File: src/rtl/full_adder_bist.sv
`default_nettype none
// ============================================================================
//  Module      : full_adder_bist
//  Description : Built-in self-test checker for a 1-bit full adder. Drives all
//                eight {A,B,Y} vectors into the adder under test, waits
//                SETTLE_CYCLES cycles per vector, then compares the adder's
//                carry/sum against majority/xor and reports pass/fail status.
//  Ports       : clk, rst          - clock, synchronous active-high reset
//                start             - level; launches a run from IDLE or DONE
//                dut_c, dut_s      - carry/sum returned by the adder
//                A, B, Y           - registered operand/carry-in drive
//                busy, done        - run in progress / run finished
//                pass, fail        - DONE-qualified verdict
//                err_count         - mismatching vectors in current/last run
//                first_fail        - {A,B,Y} of the first mismatching vector
//  Revision    : 1.0 - initial release
// ============================================================================
module full_adder_bist #(
    parameter int unsigned SETTLE_CYCLES = 4
) (
    input  logic       clk,
    input  logic       rst,
    input  logic       start,
    input  logic       dut_c,
    input  logic       dut_s,
    output logic       A,
    output logic       B,
    output logic       Y,
    output logic       busy,
    output logic       done,
    output logic       pass,
    output logic       fail,
    output logic [3:0] err_count,
    output logic [2:0] first_fail
);

    typedef enum logic [1:0] {
        ST_IDLE   = 2'd0,
        ST_DRIVE  = 2'd1,
        ST_SAMPLE = 2'd2,
        ST_DONE   = 2'd3
    } state_t;

    localparam logic [3:0] CNT_LAST = 4'(SETTLE_CYCLES - 1);

    state_t     state_q, state_d;
    logic [2:0] vec_q,   vec_d;
    logic [3:0] cnt_q,   cnt_d;
    logic [3:0] err_q,   err_d;
    logic [2:0] ff_q,    ff_d;
    logic [2:0] aby_q,   aby_d;

    logic       exp_c;
    logic       exp_s;
    logic       mismatch;

    // In SAMPLE the operand register still holds vec, so the reference is
    // computed from what the adder is actually seeing.
    assign exp_c    = (aby_q[2] & aby_q[1]) | (aby_q[2] & aby_q[0]) | (aby_q[1] & aby_q[0]);
    assign exp_s    = aby_q[2] ^ aby_q[1] ^ aby_q[0];
    assign mismatch = (dut_c != exp_c) || (dut_s != exp_s);

    always_ff @(posedge clk) begin
        if (rst) begin
            state_q <= ST_IDLE;
            vec_q   <= 3'd0;
            cnt_q   <= 4'd0;
            err_q   <= 4'd0;
            ff_q    <= 3'd0;
            aby_q   <= 3'd0;
        end else begin
            state_q <= state_d;
            vec_q   <= vec_d;
            cnt_q   <= cnt_d;
            err_q   <= err_d;
            ff_q    <= ff_d;
            aby_q   <= aby_d;
        end
    end

    always_comb begin
        state_d = state_q;
        vec_d   = vec_q;
        cnt_d   = cnt_q;
        err_d   = err_q;
        ff_d    = ff_q;
        aby_d   = aby_q;

        case (state_q)
            ST_IDLE, ST_DONE: begin
                if (start) begin
                    err_d   = 4'd0;
                    ff_d    = 3'd0;
                    vec_d   = 3'd0;
                    cnt_d   = 4'd0;
                    aby_d   = 3'd0;
                    state_d = ST_DRIVE;
                end
            end
            ST_DRIVE: begin
                aby_d = vec_q;
                if (cnt_q == CNT_LAST) begin
                    cnt_d   = 4'd0;
                    state_d = ST_SAMPLE;
                end else begin
                    cnt_d = cnt_q + 4'd1;
                end
            end
            ST_SAMPLE: begin
                if (mismatch) begin
                    err_d = err_q + 4'd1;
                    // err_q is still zero only for the first mismatch of the run
                    if (err_q == 4'd0) begin
                        ff_d = vec_q;
                    end
                end
                if (vec_q == 3'd7) begin
                    aby_d   = 3'd0;
                    state_d = ST_DONE;
                end else begin
                    // Next vector is launched on the same edge that re-enters
                    // DRIVE, giving the adder the full settle window.
                    vec_d   = vec_q + 3'd1;
                    aby_d   = vec_q + 3'd1;
                    cnt_d   = 4'd0;
                    state_d = ST_DRIVE;
                end
            end
            default: begin
                state_d = ST_IDLE;
            end
        endcase
    end

    assign A          = aby_q[2];
    assign B          = aby_q[1];
    assign Y          = aby_q[0];
    assign busy       = (state_q == ST_DRIVE) || (state_q == ST_SAMPLE);
    assign done       = (state_q == ST_DONE);
    assign pass       = done && (err_q == 4'd0);
    assign fail       = done && (err_q != 4'd0);
    assign err_count  = err_q;
    assign first_fail = ff_q;

endmodule
`default_nettype wire

File: config.mk
export PLATFORM = asap7
export DESIGN_NAME = full_adder_bist
export DESIGN_NICKNAME = d
export VERILOG_FILES = /design/src/rtl/full_adder_bist.sv
export SDC_FILE = /design/constraint.sdc
export NUM_CORES = 1
export LEC_CHECK = 0
export ABC_AREA = 1
export BUFFER_PORTS_ARGS = -buffer_cell BUFx4_ASAP7_75t_R
export CORE_ASPECT_RATIO = 1.5
export CORE_UTILIZATION = 36
export CORNER = WC
export CTS_CLUSTER_DIAMETER = 15
export CTS_CLUSTER_SIZE = 30
export DETAILED_ROUTE_END_ITERATION = 7
export GPL_TIMING_DRIVEN = 0
export PLACE_DENSITY = 0.66
export SYNTH_ARGS = -nofsm -noshare
export SYNTH_HDL_FRONTEND = slang
export SYNTH_SLANG_ARGS = --single-unit
File: constraint.sdc
# times in ps, capacitances in fF
create_clock -name clk -period 1110 [get_ports clk]
set_input_delay 111 -clock clk [delete_from_list [all_inputs] [get_ports clk]]
set_output_delay 111 -clock clk [all_outputs]
set_load 3 [all_outputs]
After elaboration in Yosys (flattened, before gate mapping):

Index checks and enable logic that the tools add are counted.

* muxes and demuxes: 18
* bitwise logic cells: 7
* reduce and logical (&&, ||, !) cells: 14
* equality and inequality tests: 12
* add/subtract/negate cells: 3

Operator list (number)
* two-way mux 4 bit: 4
* two-way mux 3 bit: 5
* case mux 3 bit (2 select lines): 2
* case mux 4 bit (3 select lines): 1
* inequality test 2 bit (second input constant): 5
* case mux 3 bit (3 select lines): 1
* adder 4 x 1 -> 4 bit (second input constant): 2
* case mux 4 bit (2 select lines): 1
* two-way mux 2 bit: 3
* case mux 2 bit (3 select lines): 1
* AND reduction 3 bit: 2
* equality test 2 bit (second input constant): 2
* equality test 4 x 2 -> 1 bit (second input constant): 1
* zero test 4 bit: 1
* AND reduction 2 bit: 2
* AND reduction 4 bit: 1
* nonzero test 4 bit: 1
* adder 3 x 1 -> 3 bit (second input constant): 1
* bitwise AND 1 bit: 3
* equality test 3 bit (second input constant): 1
* equality test 2 x 1 -> 1 bit (second input constant): 1
* logical AND 1 bit: 2
* zero test 2 bit: 1
* logical OR 1 bit: 2
* 5 further kinds: 8

* output and inout bits: 14
* input bits: 5
* logic and storage cells: 60
* register bits: 19

Depth between registers and ports, before layout:

Gate-level depths: netlist of the first run.

* word-level depth: 7
* depth in mapped cells: 8
* mapped depth without buffers: 7

Worst setup path after synthesis of the first run:

OpenSTA, ideal clock, no wires.

* path type: reg2reg
* from: register state_q[0]
* to: register err_q[1] (netlist: err_count[1])
* slack: 715.0 ps
* setup time: 29.2 ps
* cell stages (with the launch flop): 8
* data required time: 1080.8 ps
* arrival: 365.7 ps
* period minus slack after synthesis: 395.0 ps
* cells stage by stage: DFFHQNx1 -> INVx4 -> NOR2x2 -> BUFx12f -> OAI21x1 -> AOI21x1 -> NAND2x1 -> AND3x2

* word-level cells in the longest chain between the ends: 4
* elaborated cells between the ends (all ways): 9
* those cells by class: eq/ne (4); mux (1); reduce/logical (4)

RTL lines
* start, declared: line 46 `state_t state_q, state_d;`
* start signal, assigned: line 72 `state_q <= state_d;`
* equality test 2 bit / zero test 2 bit (equally long branches): line 89 `case (state_q)`
* OR reduction 2 bit: line 89
* inequality test 2 bit (no source line) / nonzero test 2 bit (equally long branches)
* AND reduction 3 bit (no source line)
* end signal, assigned: line 75 `err_q <= err_d;`
* end, declared: line 49 `logic [3:0] err_q, err_d;`

Several ways; a longest one is shown, not always the timed one.
A chain may end at the register's enable or synchronous reset.

Worst setup path in the final report of the first run:

* from: register state_q[0]
* to: output port busy

* word-level cells in the longest chain between the ends: 2
* elaborated cells between the ends (all ways): 3
* those cells by class: eq/ne (2); reduce/logical (1)

RTL lines
* equality test 2 x 1 -> 1 bit / equality test 2 bit (equally long branches): line 138 `assign busy = (state_q == ST_DRIVE) || (state_q == ST_SAMPLE);`
* logical OR 1 bit (*): line 138
* end, declared: line 29 `output logic busy,`

Every way passes the cells marked *; elsewhere a longest branch is shown, timed or not.

==> results of run 1 <==
==> through the flow <==
stage / hold slack (ps) / total power [mW] / area [um^2] / setup slack [ps] / std cells
finish: 58.8 / 0.0350 / 23.0 / 650 / 243
global route: 56.1 / 0.0361 / 23.0 / 637 / 243
detailed placement: 90.8 / 0.0279 / 22.7 / 684 / 239
CTS: 58.7 / 0.0352 / 23.0 / 649 / 243
floorplan: 83.9 / 0.0259 / 19.0 / 715 / 157
global placement: 87.0 / 0.0278 / 22.7 / 685 / 239
==> flip-flops by register name, indices dropped and copies added, names as in the netlist <==
name / flops
aby_q: 3
vec_q: 3
first_fail: 3
err_count: 4
cnt_q: 4
state_q: 2
==> critical path, stage by stage (launching register included) <==
cell,delay [ps]
DFFHQNx1_ASAP7_75t_R,134
INVx4_ASAP7_75t_R,30
NAND2x2_ASAP7_75t_R,38
NAND2x2_ASAP7_75t_R,27
BUFx4_ASAP7_75t_R,49
==> cells in the final DEF, fill, tap and decap left out <==
master and instances:
AOI221x1_ASAP7_75t_R 1, INVx1_ASAP7_75t_R 24, INVx4_ASAP7_75t_R 1, AO22x1_ASAP7_75t_R 1
NAND2x2_ASAP7_75t_R 3, INVx2_ASAP7_75t_R 2, XOR2x1_ASAP7_75t_R 1, BUFx2_ASAP7_75t_R 5
OR2x2_ASAP7_75t_R 1, AND3x1_ASAP7_75t_R 1, BUFx6f_ASAP7_75t_R 3, BUFx12f_ASAP7_75t_R 1
NAND2x1_ASAP7_75t_R 18, INVx3_ASAP7_75t_R 1, AOI21x1_ASAP7_75t_R 16, NOR2x2_ASAP7_75t_R 3
OA211x2_ASAP7_75t_R 2, XOR2x2_ASAP7_75t_R 3, OAI21x1_ASAP7_75t_R 11, AO21x1_ASAP7_75t_R 3
OR3x1_ASAP7_75t_R 4, NAND3x1_ASAP7_75t_R 4, DFFHQNx1_ASAP7_75t_R 19, OA21x2_ASAP7_75t_R 6
AND4x1_ASAP7_75t_R 1, BUFx4_ASAP7_75t_R 18, AND3x2_ASAP7_75t_R 3, AOI22x1_ASAP7_75t_R 1
AND2x2_ASAP7_75t_R 5, NOR2x1_ASAP7_75t_R 17
==> power by group <==
| group | total, mW | switching, mW | internal [mW] |
|---|---|---|---|
| clock | 0.00797 | 0.00511 | 0.00286 |
| combinational | 0.00933 | 0.00542 | 0.00365 |
| sequential | 0.0177 | 0.000964 | 0.0167 |
| total | 0.0350 | 0.0115 | 0.0232 |
==> layout make-up <==
cell class / count / share of cell area, %
well taps: 64 / 8.12
multi-input cells: 105 / 49.4
plain buffers: 5 / 3.36
clock buffers: 4 / 1.27
repair buffers: 18 / 7.99
flip-flops and latches: 19 / 24.1
inverters: 28 / 5.77
==> metal layers <==
| layer | share of wire, % | vias to the layer above | wire length (um) |
|---|---|---|---|
| M1 | - | 540 | - |
| M2 | 31 | 653 | 100 |
| M3 | 57 | 48 | 181 |
| M4 | 6.6 | 15 | 21 |
| M5 | 4.7 | 0 | 15 |
| M6 | 0 | 0 | 0 |
| M7 | 0 | - | 0 |
==> cells by family after synthesis <==
kind of cell	Yosys count
AO/OA/AOI/OAI	41
AND/OR/NAND/NOR	60
flip-flops	19
buffers and inverters	33
XOR/XNOR	4
==> worst min-delay path by stage <==
stage / endpoint / slack [ps]
after floorplan: cnt_q[1]$_SDFFE_PP0P_ / 84
after global placement: cnt_q[1]$_SDFFE_PP0P_ / 87
after detailed placement: cnt_q[1]$_SDFFE_PP0P_ / 91
after CTS: vec_q[2]$_SDFFE_PP0P_ / 59
after global routing: vec_q[2]$_SDFFE_PP0P_ / 56
final: vec_q[2]$_SDFFE_PP0P_ / 59
==> flow_results.xml, run 1 <==
<?xml version="1.0" encoding="UTF-8"?>
<metrics>
  <group name="cts">
    <metric name="clk_path_buf_depth" unit="">2</metric>
    <metric name="cts.htree.levels" unit="">1</metric>
    <metric name="cts.reportedPaths.clkPinSlew" unit="ps">55</metric>
    <metric name="clock_tree_from_tritoncts" unit="">done</metric>
    <metric name="cts_root_buffer" unit="">BUFx2_ASAP7_75t_R</metric>
    <metric name="clkLatencyLatePin" unit="ps">70</metric>
    <metric name="postCtsResizedCells" unit="">0</metric>
    <metric name="cts-buffers-inserted" unit="">3</metric>
    <metric name="numClockSinks" unit="">19</metric>
    <metric name="post_cts.repair.setup_buffers" unit="">0</metric>
    <metric name="cts-hold-fix-buffers" unit="">0</metric>
  </group>
  <group name="route">
    <metric name="number_of_routed_nets_with_antenna_violations" unit="">0</metric>
    <metric name="iteration_count_of_the_initial_detailed_routing_pass" unit="">2</metric>
    <metric name="drt-vias-per-instance" unit="">5.17</metric>
    <metric name="detail_route.drc_violations" unit="">0</metric>
    <metric name="routedWlPerCell" unit="um">1.31</metric>
    <metric name="detailedRoute.firstIterationViolations" unit="">11</metric>
    <metric name="vias" unit="">1256</metric>
    <metric name="postRouteWirelength" unit="um">319</metric>
  </group>
  <group name="synthesis">
    <metric name="avgSynthCellArea" unit="um^2">0.121</metric>
    <metric name="yosys.area_share.adder" unit="%">0</metric>
    <metric name="synth_comb_area_leader" unit="">simple AND/OR/NAND/NOR gates</metric>
    <metric name="netlist.top_cell.by_area" unit="">DFFHQNx1_ASAP7_75t_R</metric>
    <metric name="asyncSetResetFlopFracSynth" unit="%">0</metric>
    <metric name="synthCells" unit="">157</metric>
    <metric name="synth_compound_gate_area_share" unit="%">25.0</metric>
    <metric name="synth.most_common_cell" unit="">INVx1_ASAP7_75t_R</metric>
    <metric name="ys_top_cells_by_area" unit="">DFFHQNx1_ASAP7_75t_R (29%), AOI21x1_ASAP7_75t_R (9.8%), NAND2x1_ASAP7_75t_R (8.3%)</metric>
    <metric name="synth_warnings" unit="">1</metric>
    <metric name="post_synthesis_simple_gate_area_fraction" unit="%">31.3</metric>
    <metric name="total_of_flip_flops_plus_latches_after_synthesis" unit="">19</metric>
    <metric name="dominantRegCellSynth" unit="">DFFHQNx1_ASAP7_75t_R</metric>
    <metric name="synth_fp_nets" unit="">162</metric>
    <metric name="synth.distinct_cells" unit="">29</metric>
    <metric name="ys_top_cells_by_count" unit="">INVx1_ASAP7_75t_R (24), DFFHQNx1_ASAP7_75t_R (19), NAND2x1_ASAP7_75t_R (18)</metric>
    <metric name="synth_xor_xnor_area_share" unit="%">3.46</metric>
    <metric name="ys_seq_area_share" unit="%">29.2</metric>
    <metric name="synth.top_cell.area_share" unit="%">29.2</metric>
    <metric name="syn-cell-area" unit="um^2">19.0</metric>
  </group>
  <group name="critical_path">
    <metric name="critical_path_required" unit="ps">999</metric>
    <metric name="timing.reg2reg.worst_path_depth" unit="">7</metric>
    <metric name="critical_path.startpoint" unit="">state_q[0]$_SDFFE_PP0P_</metric>
    <metric name="crit_fanout" unit="">5</metric>
    <metric name="ff2ff_setup_slack" unit="ps">680</metric>
    <metric name="worst_r2r_endpoint" unit="">err_count[1]$_SDFFE_PP0P_</metric>
    <metric name="crit_path_start_kind" unit="">flip-flop</metric>
    <metric name="endpoint_kind" unit="">primary output</metric>
    <metric name="crit_end" unit="">busy</metric>
    <metric name="cp_data_arrival_time" unit="ps">349</metric>
    <metric name="rr_startpoint" unit="">state_q[0]$_SDFFE_PP0P_</metric>
    <metric name="timing_worst_setup_path_type" unit="">flip-flop to primary output</metric>
  </group>
  <group name="timing">
    <metric name="finalSetupViolations" unit="">0</metric>
    <metric name="slew_violations" unit="">0</metric>
    <metric name="minimum_clock_period" unit="ps">460</metric>
    <metric name="hold_violations" unit="">0</metric>
    <metric name="fin_skew" unit="ps">7.05</metric>
    <metric name="timing.max_slew.rel_slack" unit="%">59.4</metric>
    <metric name="rsz_0062_raised_after_global_routing" unit="">no</metric>
    <metric name="fin_setup_tns" unit="ps">0</metric>
    <metric name="fmax" unit="GHz">2.17</metric>
    <metric name="timing_worst_slew_pin_value" unit="ps">130</metric>
    <metric name="final_min_period_over_clock_period" unit="%">41.5</metric>
  </group>
  <group name="grt">
    <metric name="vias_in_the_first_global_route" unit="">1357</metric>
    <metric name="groute.layer.m2.usage" unit="%">8.20</metric>
    <metric name="track_usage" unit="%">4.85</metric>
    <metric name="grt_first_pass_wirelength" unit="um">537</metric>
    <metric name="grt.overflow.total" unit="">0</metric>
    <metric name="grt_util_m4" unit="%">1.51</metric>
    <metric name="largest_net_degree_at_the_start_of_global_routing" unit="">11</metric>
    <metric name="grt_util_m3" unit="%">11.3</metric>
    <metric name="globalRoute.busiestLayer" unit="">M3</metric>
  </group>
  <group name="layout">
    <metric name="finish.utilization" unit="%">45.2</metric>
    <metric name="multiInputGateArea" unit="um^2">11.3</metric>
    <metric name="nets" unit="">185</metric>
    <metric name="fillCellCount" unit="">286</metric>
    <metric name="ff_latch_area" unit="um^2">5.54</metric>
    <metric name="area_growth" unit="%">21.0</metric>
    <metric name="drive_above_1_share" unit="%">31.8</metric>
    <metric name="n_antenna_cell" unit="">0</metric>
  </group>
  <group name="status">
    <metric name="outcome" unit="">completed</metric>
  </group>
  <group name="worst_hold_path">
    <metric name="hold_class" unit="">input port to flip-flop</metric>
    <metric name="hold_path.startpoint" unit="">rst</metric>
    <metric name="hold-path-cell-count" unit="">2</metric>
  </group>
  <group name="die">
    <metric name="design.core.area" unit="um^2">50.9</metric>
    <metric name="die_height" unit="um">10.9</metric>
    <metric name="initial_core_util" unit="%">37.3</metric>
    <metric name="chip_width" unit="um">7.93</metric>
    <metric name="num_rows" unit="">32</metric>
    <metric name="dieArea" unit="um^2">86.4</metric>
    <metric name="ios" unit="">19</metric>
  </group>
  <group name="placement">
    <metric name="dp_hpwl" unit="um">268</metric>
    <metric name="finalWeightedCongestion" unit="">0.491</metric>
    <metric name="io_port_bufs" unit="">18</metric>
  </group>
  <group name="job">
    <metric name="maxCapViolations" unit="">0</metric>
  </group>
  <group name="pwr">
    <metric name="cell_leakage_power" unit="nW">309</metric>
    <metric name="power-per-cell-area" unit="mW/mm^2">1520</metric>
    <metric name="peakVddDrop" unit="uV">823</metric>
  </group>
</metrics>
Note: power is estimated with default switching activity, not from simulation.
==> run 2, diff against run 1 <==
==> constraint.sdc (replaced) <==
# times in ps, capacitances in fF
create_clock -name clk -period 450 [get_ports clk]
set_input_delay 45 -clock clk [delete_from_list [all_inputs] [get_ports clk]]
set_output_delay 45 -clock clk [all_outputs]
set_load 3 [all_outputs]
==> flow_results.xml, run 2 (synthesis results as in run 1) <==
<?xml version="1.0" encoding="UTF-8"?>
<metrics>
  <group name="critical_path">
    <metric name="timing_worst_setup_path_type" unit="">flip-flop to flip-flop</metric>
    <metric name="crit_fanout" unit="">10</metric>
    <metric name="critical_path_required" unit="ps">505</metric>
    <metric name="endpoint_kind" unit="">flip-flop</metric>
    <metric name="cp_data_arrival_time" unit="ps">484</metric>
    <metric name="crit_path_start_kind" unit="">flip-flop</metric>
  </group>
  <group name="cts">
    <metric name="cts-hold-fix-buffers" unit="">1</metric>
    <metric name="cts-buffers-inserted" unit="">3</metric>
    <metric name="post_cts.repair.setup_buffers" unit="">0</metric>
    <metric name="clkLatencyLatePin" unit="ps">70</metric>
    <metric name="numClockSinks" unit="">19</metric>
    <metric name="cts_root_buffer" unit="">BUFx2_ASAP7_75t_R</metric>
    <metric name="clk_path_buf_depth" unit="">2</metric>
    <metric name="cts.htree.levels" unit="">1</metric>
    <metric name="clock_tree_from_tritoncts" unit="">done</metric>
    <metric name="cts.reportedPaths.clkPinSlew" unit="ps">54</metric>
    <metric name="postCtsResizedCells" unit="">0</metric>
  </group>
  <group name="layout">
    <metric name="layout_commonest_cell" unit="">INVx1_ASAP7_75t_R</metric>
    <metric name="nets" unit="">186</metric>
    <metric name="n_antenna_cell" unit="">0</metric>
    <metric name="area_growth" unit="%">21.4</metric>
    <metric name="final-instance-count-excl-fill" unit="">244</metric>
    <metric name="drive_above_1_share" unit="%">32.2</metric>
    <metric name="fin_area" unit="um^2">23.1</metric>
    <metric name="finish.utilization" unit="%">45.3</metric>
    <metric name="fillCellCount" unit="">285</metric>
    <metric name="most_used_cells_in_the_layout_excluding_fill_and_tap_cells" unit="">INVx1_ASAP7_75t_R (24), DFFHQNx1_ASAP7_75t_R (19), NAND2x1_ASAP7_75t_R (18), BUFx4_ASAP7_75t_R (18), NOR2x1_ASAP7_75t_R (17)</metric>
  </group>
  <group name="timing">
    <metric name="fin_skew" unit="ps">6.77</metric>
    <metric name="timing_worst_slew_pin_value" unit="ps">130</metric>
    <metric name="minimum_clock_period" unit="ps">429</metric>
    <metric name="fin_setup_tns" unit="ps">0</metric>
    <metric name="fmax" unit="GHz">2.33</metric>
    <metric name="hold_violations" unit="">0</metric>
    <metric name="final_min_period_over_clock_period" unit="%">95.4</metric>
    <metric name="finalSetupViolations" unit="">0</metric>
    <metric name="rsz_0062_raised_after_global_routing" unit="">no</metric>
    <metric name="holdWs" unit="ps">15.0</metric>
    <metric name="timing.max_slew.rel_slack" unit="%">59.3</metric>
    <metric name="slew_violations" unit="">0</metric>
  </group>
  <group name="grt">
    <metric name="globalRoute.busiestLayer" unit="">M3</metric>
    <metric name="grt_util_m3" unit="%">11.3</metric>
    <metric name="vias_in_the_first_global_route" unit="">1361</metric>
    <metric name="grt_first_pass_wirelength" unit="um">540</metric>
    <metric name="grt.overflow.total" unit="">0</metric>
    <metric name="track_usage" unit="%">4.87</metric>
    <metric name="grt_util_m4" unit="%">1.46</metric>
    <metric name="largest_net_degree_at_the_start_of_global_routing" unit="">11</metric>
    <metric name="groute.layer.m2.usage" unit="%">8.25</metric>
  </group>
  <group name="pwr">
    <metric name="power-per-cell-area" unit="mW/mm^2">3730</metric>
    <metric name="p_comb_share" unit="%">26.4</metric>
    <metric name="cell_leakage_power" unit="nW">310</metric>
    <metric name="peakVddDrop" unit="uV">2020</metric>
    <metric name="p_seq_share" unit="%">50.8</metric>
    <metric name="power_switching" unit="mW">0.0283</metric>
    <metric name="internal-power" unit="mW">0.0574</metric>
    <metric name="share_clk_of_total_power" unit="%">22.8</metric>
    <metric name="swShare" unit="%">32.9</metric>
  </group>
  <group name="route">
    <metric name="drt-vias-per-instance" unit="">5.13</metric>
    <metric name="iteration_count_of_the_initial_detailed_routing_pass" unit="">2</metric>
    <metric name="postRouteWirelength" unit="um">318</metric>
    <metric name="detail_route.drc_violations" unit="">0</metric>
    <metric name="vias" unit="">1251</metric>
    <metric name="routedWlPerCell" unit="um">1.30</metric>
    <metric name="number_of_routed_nets_with_antenna_violations" unit="">0</metric>
    <metric name="detailedRoute.firstIterationViolations" unit="">11</metric>
  </group>
  <group name="placement">
    <metric name="dp_hpwl" unit="um">268</metric>
    <metric name="io_port_bufs" unit="">18</metric>
    <metric name="finalWeightedCongestion" unit="">0.491</metric>
    <metric name="placedInstanceArea" unit="um^2">22.7</metric>
    <metric name="placed_cells" unit="">239</metric>
  </group>
  <group name="die">
    <metric name="num_rows" unit="">32</metric>
    <metric name="ios" unit="">19</metric>
    <metric name="dieArea" unit="um^2">86.4</metric>
    <metric name="initial_core_util" unit="%">37.3</metric>
    <metric name="chip_width" unit="um">7.93</metric>
    <metric name="die_height" unit="um">10.9</metric>
    <metric name="design.core.area" unit="um^2">50.9</metric>
  </group>
  <group name="status">
    <metric name="outcome" unit="">completed</metric>
  </group>
  <group name="worst_hold_path">
    <metric name="hold_class" unit="">input port to flip-flop</metric>
  </group>
  <group name="job">
    <metric name="maxCapViolations" unit="">0</metric>
  </group>
</metrics>
==> run 2: cell count changes in the layout (fill, tap and decap cells not counted), sizes merged <==
cell,change
BUF,+1
==> run 2: power groups by stage <==
stage	Clock, mW	Sequential, mW	Combinational (mW)
after floorplan	0	0.0452	0.0182
after global placement	0	0.0454	0.0227
after detailed placement	0	0.0454	0.0228
after CTS	0.0198	0.0437	0.0230
after global routing	0.0208	0.0439	0.0239
final	0.0196	0.0437	0.0227
==> run 2: path summary, 6_finish.rpt <==
check / start / end / slack, ps / cells past startpoint
worst min register to register: cnt_q[1]$_SDFFE_PP0P_ / cnt_q[1]$_SDFFE_PP0P_ / 91 / 1
worst max-delay path: state_q[0]$_SDFFE_PP0P_ / err_count[1]$_SDFFE_PP0P_ / 21 / 7
worst min-delay path: rst / vec_q[2]$_SDFFE_PP0P_ / 15 / 3
worst max register to register: state_q[0]$_SDFFE_PP0P_ / err_count[1]$_SDFFE_PP0P_ / 21 / 7
==> run 2: cell type report <==
| type | instances | area, um^2 | area share, % |
|---|---|---|---|
| tap | 64 | 1.87 | 8.10 |
| buffer | 5 | 0.773 | 3.35 |
| clock buffer | 4 | 0.292 | 1.27 |
| timing repair buffer | 19 | 1.91 | 8.29 |
| multi-input combinational | 105 | 11.3 | 49.2 |
| inverter | 28 | 1.33 | 5.76 |
| sequential | 19 | 5.54 | 24.0 |
==> run 2: worst max-delay path, cell delays in order, from the launching register on <==
cell	delay, ps
DFFHQNx1_ASAP7_75t_R	131
INVx4_ASAP7_75t_R	31
NOR2x2_ASAP7_75t_R	26
BUFx12f_ASAP7_75t_R	39
OAI21x1_ASAP7_75t_R	46
AOI21x1_ASAP7_75t_R	62
NAND2x1_ASAP7_75t_R	31
AND3x2_ASAP7_75t_R	44
==> run 2: metrics by stage <==
stage	total power, mW	setup slack (ps)
2_1_floorplan	0.0634	55.0
3_3_place_gp	0.0680	25.1
3_5_place_dp	0.0683	24.0
4_1_cts	0.0865	18.3
5_1_grt	0.0886	3.91
6_report	0.0860	20.8
==> run 2: layer usage <==
layer	share of wire, %	wire, um	vias to the layer above
M1	-	-	542
M2	33	105	649
M3	56	177	45
M4	6.0	19	15
M5	5.0	16	0
M6	0	0	0
M7	0	0	-
==> run 3, diff against run 2 <==
--- a/config.mk
+++ b/config.mk
@@ -15,6 +15,7 @@
 export DETAILED_ROUTE_END_ITERATION = 7
 export GPL_TIMING_DRIVEN = 0
 export PLACE_DENSITY = 0.66
+export RECOVER_POWER = 25
 export SYNTH_ARGS = -nofsm -noshare
 export SYNTH_HDL_FRONTEND = slang
 export SYNTH_SLANG_ARGS = --single-unit
==> constraint.sdc (replaced) <==
# times in ps, capacitances in fF
create_clock -name clk -period 540 [get_ports clk]
set_input_delay 54 -clock clk [delete_from_list [all_inputs] [get_ports clk]]
set_output_delay 54 -clock clk [all_outputs]
set_load 3 [all_outputs]
==> flow_results.xml, run 3 (synthesis results as in run 1) <==
<?xml version="1.0" encoding="UTF-8"?>
<metrics>
  <group name="status">
    <metric name="outcome" unit="">completed</metric>
  </group>
  <group name="grt">
    <metric name="track_usage" unit="%">4.85</metric>
    <metric name="grt.overflow.total" unit="">0</metric>
    <metric name="grt_first_pass_wirelength" unit="um">537</metric>
    <metric name="largest_net_degree_at_the_start_of_global_routing" unit="">11</metric>
    <metric name="vias_in_the_first_global_route" unit="">1357</metric>
  </group>
  <group name="pwr">
    <metric name="p_comb_share" unit="%">26.4</metric>
    <metric name="power-per-cell-area" unit="mW/mm^2">3130</metric>
    <metric name="cell_leakage_power" unit="nW">304</metric>
    <metric name="internal-power" unit="mW">0.0478</metric>
    <metric name="share_clk_of_total_power" unit="%">22.8</metric>
    <metric name="peakVddDrop" unit="uV">1690</metric>
    <metric name="p_seq_share" unit="%">50.8</metric>
    <metric name="p_total" unit="mW">0.0718</metric>
    <metric name="swShare" unit="%">32.9</metric>
    <metric name="power_switching" unit="mW">0.0236</metric>
  </group>
  <group name="die">
    <metric name="design.core.area" unit="um^2">50.9</metric>
    <metric name="ios" unit="">19</metric>
    <metric name="num_rows" unit="">32</metric>
    <metric name="initial_core_util" unit="%">37.3</metric>
    <metric name="chip_width" unit="um">7.93</metric>
    <metric name="die_height" unit="um">10.9</metric>
    <metric name="dieArea" unit="um^2">86.4</metric>
  </group>
  <group name="placement">
    <metric name="dp_hpwl" unit="um">268</metric>
    <metric name="io_port_bufs" unit="">18</metric>
    <metric name="finalWeightedCongestion" unit="">0.491</metric>
  </group>
  <group name="timing">
    <metric name="timing.max_slew.rel_slack" unit="%">59.3</metric>
    <metric name="rsz_0062_raised_after_global_routing" unit="">no</metric>
    <metric name="hold_violations" unit="">0</metric>
    <metric name="fmax" unit="GHz">2.33</metric>
    <metric name="finalSetupViolations" unit="">0</metric>
    <metric name="fin_skew" unit="ps">7.09</metric>
    <metric name="slew_violations" unit="">0</metric>
    <metric name="fin_setup_tns" unit="ps">0</metric>
    <metric name="timing_worst_slew_pin_value" unit="ps">130</metric>
    <metric name="final_min_period_over_clock_period" unit="%">79.5</metric>
    <metric name="minimum_clock_period" unit="ps">429</metric>
  </group>
  <group name="critical_path">
    <metric name="crit_path_max_incr_delay" unit="ps">131</metric>
    <metric name="worstPathCellList" unit="">INVx4 &gt; NOR2x2 &gt; BUFx12f &gt; OAI21x1 &gt; AOI21x1 &gt; NAND2x1 &gt; AND3x2</metric>
    <metric name="timing.reg2reg.worst_path_depth" unit="">7</metric>
    <metric name="cpMaxStageDelayCell" unit="">DFFHQNx1_ASAP7_75t_R</metric>
    <metric name="ff2ff_setup_slack" unit="ps">111</metric>
    <metric name="crit_path_start_kind" unit="">flip-flop</metric>
    <metric name="cpLargestDelayFamily" unit="">flip-flops</metric>
    <metric name="cp_num_buf_inv" unit="">2</metric>
    <metric name="timing_worst_setup_path_type" unit="">flip-flop to flip-flop</metric>
    <metric name="endpoint_kind" unit="">flip-flop</metric>
    <metric name="worst_r2r_endpoint" unit="">err_count[1]$_SDFFE_PP0P_</metric>
    <metric name="cp_data_arrival_time" unit="ps">485</metric>
    <metric name="critical_path_required" unit="ps">596</metric>
    <metric name="rr_startpoint" unit="">state_q[0]$_SDFFE_PP0P_</metric>
    <metric name="crit_fanout" unit="">10</metric>
  </group>
  <group name="route">
    <metric name="number_of_routed_nets_with_antenna_violations" unit="">0</metric>
    <metric name="detail_route.drc_violations" unit="">0</metric>
    <metric name="detailedRoute.firstIterationViolations" unit="">11</metric>
    <metric name="postRouteWirelength" unit="um">317</metric>
    <metric name="drt-vias-per-instance" unit="">5.10</metric>
    <metric name="iteration_count_of_the_initial_detailed_routing_pass" unit="">2</metric>
    <metric name="vias" unit="">1244</metric>
    <metric name="routedWlPerCell" unit="um">1.30</metric>
  </group>
  <group name="layout">
    <metric name="nets" unit="">186</metric>
    <metric name="most_used_cells_in_the_layout_excluding_fill_and_tap_cells" unit="">INVx1_ASAP7_75t_R (24), DFFHQNx1_ASAP7_75t_R (19), NAND2x1_ASAP7_75t_R (18), BUFx4_ASAP7_75t_R (18), NOR2x1_ASAP7_75t_R (17)</metric>
    <metric name="drive_above_1_share" unit="%">32.2</metric>
    <metric name="layout_commonest_cell" unit="">INVx1_ASAP7_75t_R</metric>
    <metric name="area_growth" unit="%">20.7</metric>
    <metric name="n_antenna_cell" unit="">0</metric>
  </group>
  <group name="worst_hold_path">
    <metric name="hold_path.startpoint" unit="">rst</metric>
    <metric name="hold-path-cell-count" unit="">3</metric>
    <metric name="hold_class" unit="">input port to flip-flop</metric>
    <metric name="hold_end" unit="">vec_q[2]$_SDFFE_PP0P_</metric>
  </group>
  <group name="cts">
    <metric name="cts.htree.levels" unit="">1</metric>
    <metric name="cts-buffers-inserted" unit="">3</metric>
    <metric name="numClockSinks" unit="">19</metric>
    <metric name="post_cts.repair.setup_buffers" unit="">0</metric>
    <metric name="cts_root_buffer" unit="">BUFx2_ASAP7_75t_R</metric>
    <metric name="clock_tree_from_tritoncts" unit="">done</metric>
    <metric name="clk_path_buf_depth" unit="">2</metric>
    <metric name="cts-hold-fix-buffers" unit="">0</metric>
    <metric name="clkLatencyLatePin" unit="ps">70</metric>
    <metric name="cts.reportedPaths.clkPinSlew" unit="ps">55</metric>
    <metric name="postCtsResizedCells" unit="">0</metric>
  </group>
  <group name="job">
    <metric name="maxCapViolations" unit="">0</metric>
  </group>
</metrics>
## run 3: cell types whose count changed in the layout (fill, tap and decap cells not counted)
cell,previous run,this run
BUFx2_ASAP7_75t_R,6,8
BUFx6f_ASAP7_75t_R,3,1
## run 3: how the worst max path moves through the flow
stage	startpoint	end	slack, ps	depth (start not counted)
finish	state_q[0]$_SDFFE_PP0P_	err_count[1]$_SDFFE_PP0P_	111	7
global route	state_q[0]$_SDFFE_PP0P_	err_count[1]$_SDFFE_PP0P_	94	7
CTS	state_q[0]$_SDFFE_PP0P_	err_count[1]$_SDFFE_PP0P_	108	7
detailed placement	state_q[0]$_SDFFE_PP0P_	err_count[1]$_SDFFE_PP0P_	114	7
global placement	state_q[0]$_SDFFE_PP0P_	err_count[1]$_SDFFE_PP0P_	115	7
floorplan	state_q[0]$_SDFFE_PP0P_	err_count[1]$_SDFFE_PP0P_	145	7
## run 3: layout make-up
| cell class | count | area, um^2 |
|---|---|---|
| buffer | 5 | 0.627 |
| clock buffer | 4 | 0.292 |
| fill | 286 | 27.9 |
| inverter | 28 | 1.33 |
| multi-input combinational | 105 | 11.3 |
| sequential | 19 | 5.54 |
| tap | 64 | 1.87 |
| timing repair buffer | 19 | 1.91 |
## run 3: routing by layer
layer | GRT usage [%] | share of wire (%) | up-vias | routed length, um
M7 | 0 | 0 | - | 0
M6 | 0 | 0 | 0 | 0
M5 | 2.19 | 5.0 | 0 | 16
M4 | 1.51 | 6.6 | 15 | 21
M3 | 11.3 | 56 | 47 | 179
M2 | 8.20 | 32 | 640 | 100
M1 | - | - | 542 | -
## run 3: stage by stage
step	worst slack (ps)	cells	util (%)	cell area, um^2	hold slack [ps]
global route	93.9	244	45.0	22.9	21.9
CTS	108	243	45.2	23.0	1.71
finish	111	244	45.0	22.9	23.7
floorplan	145	157	-	19.0	49.0
global placement	115	239	44.6	22.7	84.2
detailed placement	114	239	44.6	22.7	84.9
## run 3: worst min-delay path, delay by kind of cell
family / cells / cell delay [ps]
buffers and inverters: 2 / 51
AND/OR/NAND/NOR: 1 / 15
## run 3: power groups by stage
stage,Combinational (mW),Clock (mW),Sequential [mW]
2_1_floorplan,0.0152,0,0.0377
6_report,0.0190,0.0164,0.0364
5_1_grt,0.0200,0.0173,0.0366
3_3_place_gp,0.0189,0,0.0378
4_1_cts,0.0191,0.0165,0.0364
3_5_place_dp,0.0191,0,0.0379
